## config.mk

```make
export PLATFORM = ihp-sg13g2
export DESIGN_NAME = sync_fifo_prog
export DESIGN_NICKNAME = d
export VERILOG_FILES = /design/src/rtl/sync_fifo_prog.sv
export SDC_FILE = /design/constraint.sdc
export NUM_CORES = 1
export LEC_CHECK = 0
export BUFFER_PORTS_ARGS = -buffer_cell sg13g2_buf_2
export CAP_MARGIN = 30
export CORE_ASPECT_RATIO = 1.2
export CORE_MARGIN = 35
export CORE_UTILIZATION = 30
export CTS_BUF_LIST = sg13g2_buf_8 sg13g2_buf_16
export DETAILED_ROUTE_END_ITERATION = 8
export PLACE_DENSITY = 0.56
export SYNTH_ARGS = -nofsm -noshare
export SYNTH_HDL_FRONTEND = slang
export SYNTH_SLANG_ARGS = --single-unit
export TNS_END_PERCENT = 5
```

## constraint.sdc

```tcl
create_clock -name clk -period 1.23 [get_ports clk]
set_input_delay 0.3075 -clock clk [delete_from_list [all_inputs] [get_ports clk]]
set_output_delay 0.3075 -clock clk [all_outputs]
set_load 0.01 [all_outputs]
```

## src/rtl/sync_fifo_prog.sv

```systemverilog
// sync_fifo_prog: single-clock FIFO with arbitrary depth and show-ahead read.
// It has programmable almost-full/almost-empty watermarks, a fill level,
// a synchronous flush, and overflow/underflow reporting.
// Build option: define SYNC_FIFO_PROG_STICKY_ERR_EN to make the error flags
// sticky until err_clr. Without it they are one-cycle pulses.
module sync_fifo_prog #(
    parameter int WIDTH = 8,
    parameter int DEPTH = 8,
    localparam int AW = (DEPTH > 1) ? $clog2(DEPTH) : 1,
    localparam int CW = $clog2(DEPTH + 1)
) (
    input  logic             clk,
    input  logic             rst,
    input  logic             flush,
    input  logic             push,
    input  logic [WIDTH-1:0] data_push,
    input  logic             pop,
    output logic [WIDTH-1:0] data_pop,
    input  logic [CW-1:0]    af_thresh,
    input  logic [CW-1:0]    ae_thresh,
    output logic [CW-1:0]    level,
    output logic             full,
    output logic             empty,
    output logic             almost_full,
    output logic             almost_empty,
    output logic             overflow,
    output logic             underflow,
    input  logic             err_clr
);

    logic [WIDTH-1:0] mem [DEPTH];
    logic [AW-1:0]    wr_ptr, rd_ptr;
    logic [CW-1:0]    cnt;
    logic             push_ok, pop_ok, ovf_evt, udf_evt;

    // Pointer wrap that does not rely on DEPTH being a power of two.
    function automatic logic [AW-1:0] ptr_inc(input logic [AW-1:0] p);
        return (p == AW'(DEPTH - 1)) ? '0 : p + AW'(1);
    endfunction

    // Status is a pure decode of the registered count.
    assign level        = cnt;
    assign full         = (cnt == CW'(DEPTH));
    assign empty        = (cnt == '0);
    assign almost_full  = (cnt >= af_thresh);
    assign almost_empty = (cnt <= ae_thresh);
    assign data_pop     = empty ? '0 : mem[rd_ptr];

    // A pop in the same cycle frees a slot, so a push on full is still taken.
    // Flush suppresses both transfers and any error report.
    assign push_ok = push & (~full | pop) & ~flush;
    assign pop_ok  = pop & ~empty & ~flush;
    assign ovf_evt = push & full & ~pop & ~flush;
    assign udf_evt = pop & empty & ~flush;

    // Pointers and occupancy count. Priority is reset, then flush, then traffic.
    always_ff @(posedge clk) begin
        if (!rst) begin
            wr_ptr <= '0;
            rd_ptr <= '0;
            cnt    <= '0;
        end else if (flush) begin
            wr_ptr <= '0;
            rd_ptr <= '0;
            cnt    <= '0;
        end else begin
            if (push_ok) wr_ptr <= ptr_inc(wr_ptr);
            if (pop_ok)  rd_ptr <= ptr_inc(rd_ptr);
            case ({push_ok, pop_ok})
                2'b10:   cnt <= cnt + CW'(1);
                2'b01:   cnt <= cnt - CW'(1);
                default: cnt <= cnt;
            endcase
        end
    end

    // Storage write. The storage is never cleared, and only the pointers define the contents.
    always_ff @(posedge clk) begin
        if (rst && push_ok) mem[wr_ptr] <= data_push;
    end

`ifdef SYNC_FIFO_PROG_STICKY_ERR_EN
    // Sticky error flags. A clear request beats a same-cycle error event.
    always_ff @(posedge clk) begin
        if (!rst) begin
            overflow  <= 1'b0;
            underflow <= 1'b0;
        end else if (err_clr) begin
            overflow  <= 1'b0;
            underflow <= 1'b0;
        end else begin
            if (ovf_evt) overflow  <= 1'b1;
            if (udf_evt) underflow <= 1'b1;
        end
    end
`else
    // One-cycle error pulses, registered from the event cycle.
    always_ff @(posedge clk) begin
        if (!rst) begin
            overflow  <= 1'b0;
            underflow <= 1'b0;
        end else begin
            overflow  <= ovf_evt;
            underflow <= udf_evt;
        end
    end

    // err_clr has no function when the flags are pulses.
    logic unused_err_clr;
    assign unused_err_clr = err_clr;
`endif

endmodule
```

Word-level counts from Yosys, hierarchy flattened:

Memory sizes are Yosys's and may differ from the RTL's. A register that Yosys moved wholly into a read port is not among the register bits.
Index checks and enable logic that the tools add are counted.

* logic and storage cells: 44
* bits in writable memories: 64
* output and inout port bits: 18
* input bits: 22
* flip-flop bits (word level): 12
* memories kept: 1

Memory list
* mem: depth 8, bits a word 8, read ports 1, clocked after memory_dff 1, write ports 1, line 31 `logic [WIDTH-1:0] mem [DEPTH];`

* bitwise operators: 15
* add/sub/neg operators: 4
* equal/unequal tests: 5
* multiplexer cells: 8
* reduce and logical (&&, ||, !) cells: 4
* order comparisons: 2

Operator list (count)
* $mux 3: 4
* $and 1x1->1: 9
* $mux 8: 1
* $pmux 4 s2: 1
* $add 3x1->3 const B: 2
* $eq 3x3->1 const B: 2
* $not 1->1: 5
* $add 4x1->4 const B: 1
* $eq 4x4->1 const B: 1
* $ge 4x4->1: 1
* $le 4x4->1: 1
* $logic_not 4->1: 1
* $sub 4x1->4 const B: 1
* $eq 2x1->1 const B: 1
* $eq 2x2->1 const B: 1
* $mux 1: 2
* $reduce_bool 2->1: 1
* $reduce_or 2->1: 1
* $logic_and 1x1->1: 1
* $or 1x1->1: 1

Longest topological paths before layout:

* depth in word-level cells: 8
* depth in mapped cells: 6
* gate-level depth less buffers: 4

Least setup slack after synthesis:

OpenSTA, ideal clock, no wires.

* kind: register -> output
* from: reg (tool-made name)
* to: out data_pop[5]
* path buffers: 2
* path slack: 0.085 ns
* data required time: 0.923 ns
* arrival: 0.838 ns
* stages on the path, launching flop included: 6
* path through: dfrbpq_1 > buf_4 > buf_4 > mux4_1 > nand2b_1 > a21oi_1

RTL lines
* end: declaration: line 18 `output logic [WIDTH-1:0] data_pop,`

==> summary.md <==
| Metric | Value |
|---|---|
| Status | complete, but fails checks |
| Violated checks | max-fanout violations, negative setup slack |
| Unrepaired setup endpoints after global routing | true |
| Hold-fix buffers, CTS | 0 |
| Post-route cell area | 9130 µm² |
| Clock sink total | 79 |
| Share of cells above drive strength 1 | 0.215 |
| Area leader, netlist | dfrbpq_1 |
| Hold EP | overflow |
| Final net count | 483 |
| Via-per-instance ratio | 5.61 |
| Post-layout util | 0.402 |
| Pre-antenna DRT Iters | 4 |
| CTS Buf Count | 17 |
| Worst-Margin Slew | 0.223 ns |
| # DRC | 0 |
| Slew headroom | 0.911 |
| Final worst path period need | 1.41 ns |
| Aggregate negative setup slack | -1.59 ns |
| Clock network power share | 0.412 |
| Fin worst setup slack | -0.179 ns |
| Final Max Tran Viols | 0 |
| Fin crit share | 1.15 |
| Worst Reg-to-Reg Cells | 7 |
| Worst setup path class | reg2out |
| Skew-Pair Late Insertion Delay | 0.30 ns |
| Io pins | 40 |
| Crit path depth | 6 |
| DR iter-0 viols | 87 |
| Hold depth | 3 |
| GR Util All Layers | 0.0353 |
| CP top delay family | buffers and inverters |
| Placer Congestion | 0.512 |
| Port bufs | 38 |
| # diodes | 0 |
| Largest net degree at the start of global routing | 17 |
| Most instantiated library cell after synthesis | dfrbpq_1 |
| Yosys top cell area share | 0.548 |
| Starting density of the core | 0.311 |
| FP Rows | 43 |
| Clk root buf | buf_8 |
| Clk buf depth | 2 |
| Initial antenna violation count | 0 |
| Avg Synthesized Cell Area | 22.8 µm² |
| Slowest-stage cell, CP | mux4_1 |
| Post-Syn Instances | 310 |
| Placeable Area | 22700 µm² |
| Pre-CTS setup slack | -0.00581 ns |
| DP HPWL | 9510 µm |
| Skew final | 0.0127 ns |
| Flops & latches, synth | 79 |
| Max-capacitance violation count | 0 |
| Synth Cell Area | 7060 µm² |
| Internal power | 5.71 mW |
| Fmax | 710 MHz |
| Lkg Pwr | 911 nW |
| Die Ht | 238 µm |
| Synth warnings | 1 |
| Worst-path clk slew | 0.03 ns |
| Drt wl/cell | 27.6 µm |
| CP Launch Type | flip-flop |
| Tapcells | 0 |
| Peak VDD IR | 0.0109 V |
| First-pass GRT wire length | 19700 µm |
| Area of the die | 50000 µm² |
| Final-report hold violation count | 0 |
| Post-synthesis sequential area ratio | 0.548 |
| Post-DP Area | 8230 µm² |
| Die Wd | 210 µm |
| HP Class | in2reg |
| Antenna Nets Post-Route | 0 |
| RR Endpoint | mem[5][0] |
| Htree depth | 4 |
| Final non-filler cell total | 460 |
| Buf/Inv on CP | 3 |
| R2r setup slk | 0.10 ns |
| Hold Startpoint | rst |
| CP dominant cell by count | buf_16 |
| Placed cell count | 441 |
| Switching Fraction | 0.146 |
| CTS tree | done |
| Sequence of cells on the critical path | buf_16, buf_16, mux4_1, nand2_2, a21oi_2, buf_2 |
| Vias in the first global route | 2823 |
| Logic pwr share | 0.043 |
| Crit path max fanout | 7 |
| Top post-synthesis cells by area | dfrbpq_1, mux2_1, mux4_1 |
| Critical Path End Type | output pin |
| Seq pwr share | 0.545 |
| Ys flop type | dfrbpq_1 |
| Final setup fails | 12 |
| CP required | 0.92 ns |
| Power Density | 732 nW/µm² |
| Detailed-route via count | 2582 |
| Hold slack | 0.217 ns |
| Reg2reg start | level[2] |
| CP max stage delay | 0.21 ns |
| WP data arrival | 1.10 ns |
| Top cells by count, synth | dfrbpq_1, mux2_1, a21oi_1 |
| Pins over their fanout limit | 1 |
| Synthesis-to-layout area growth | 29.4% |
| PnR Total Power | 6.69 mW |
| Final wirelength | 12700 µm |
| Global route overflow | 0 |
| P_sw | 0.977 mW |
| Netlist cell types | 29 |
placed cells by master (no fill, tap or decap), drive strengths merged, types with 2 or more instances in the layout:
| cell type | netlist | final |
|---|---|---|
| mux2 | 65 | 65 |
| a21oi | 17 | 17 |
| nand2b | 12 | 12 |
| a21o | 3 | 3 |
| nor2b | 6 | 6 |
| xor2 | 3 | 3 |
| nand3b | 3 | 3 |
| nand4 | 8 | 8 |
| and2 | 2 | 2 |
| dfrbpq | 79 | 79 |
| nand2 | 15 | 15 |
| nor3 | 7 | 7 |
| mux4 | 16 | 16 |
| nor2 | 14 | 14 |
| buf | 20 | 91 |
| o21ai | 7 | 7 |
| inv | 11 | 12 |
| nand3 | 16 | 16 |
| tiehi | 1 | 79 |
power by group through the flow:
stage / Combinational [mW] / Sequential [mW] / Clock (mW)
floorplan: 0.195 / 3.66 / 0
global placement: 0.270 / 3.67 / 0
detailed placement: 0.276 / 3.67 / 0
CTS: 0.287 / 3.64 / 2.81
global route: 0.323 / 3.65 / 2.92
finish: 0.289 / 3.64 / 2.76
metal layers:
layer	wire [µm]	vias to the layer above	GRT usage
Metal5	0	-	0
Metal4	61	0	0
Metal3	5780	17	0.0577
Metal2	6880	1142	0.0862
Metal1	-	1423	-
logic make-up (layout without fill, tap and decap cells):
group / count (synthesis) / in the layout / share of synthesized area
compound gates: 28 / 28 / 0.0383
xor+xnor: 4 / 4 / 0.00823
buf+inv: 31 / 103 / 0.0398
flops: 79 / 79 / 0.548
mux: 81 / 81 / 0.253
other cells: 1 / 79 / 0.00103
simple gates: 86 / 86 / 0.111
layout make-up:
class,count,area [µm²]
tie cells,79,573
clock inverters,1,5.44
repair buffers,74,878
inverters,11,61.7
flip-flops and latches,79,3880
clock buffers,17,749
fillers,1351,13600
multi-input cells,199,2980
worst min-delay path, stage by stage:
cell,delay [ns]
buf_2,0.07
nand3b_1,0.06
nor2_1,0.04
how the worst max path moves through the flow:
| stage | end |
|---|---|
| detailed placement | mem[6][3] |
| floorplan | data_pop[5] |
| global placement | mem[3][1] |
| CTS | data_pop[2] |
| global route | data_pop[2] |
| finish | data_pop[2] |
flip-flops by register name, indices dropped and copies added, names as in the netlist, named ones only:
register and count:
overflow 1, mem 64, wr_ptr 3, underflow 1, rd_ptr 3, level 4
timing repair:
item,in CTS,in global routing
setup endpoints to repair,12,30
resized for setup,22,8
setup buffers,0,1
pin swaps,5,8
Power figures use the tool's default switching activity.
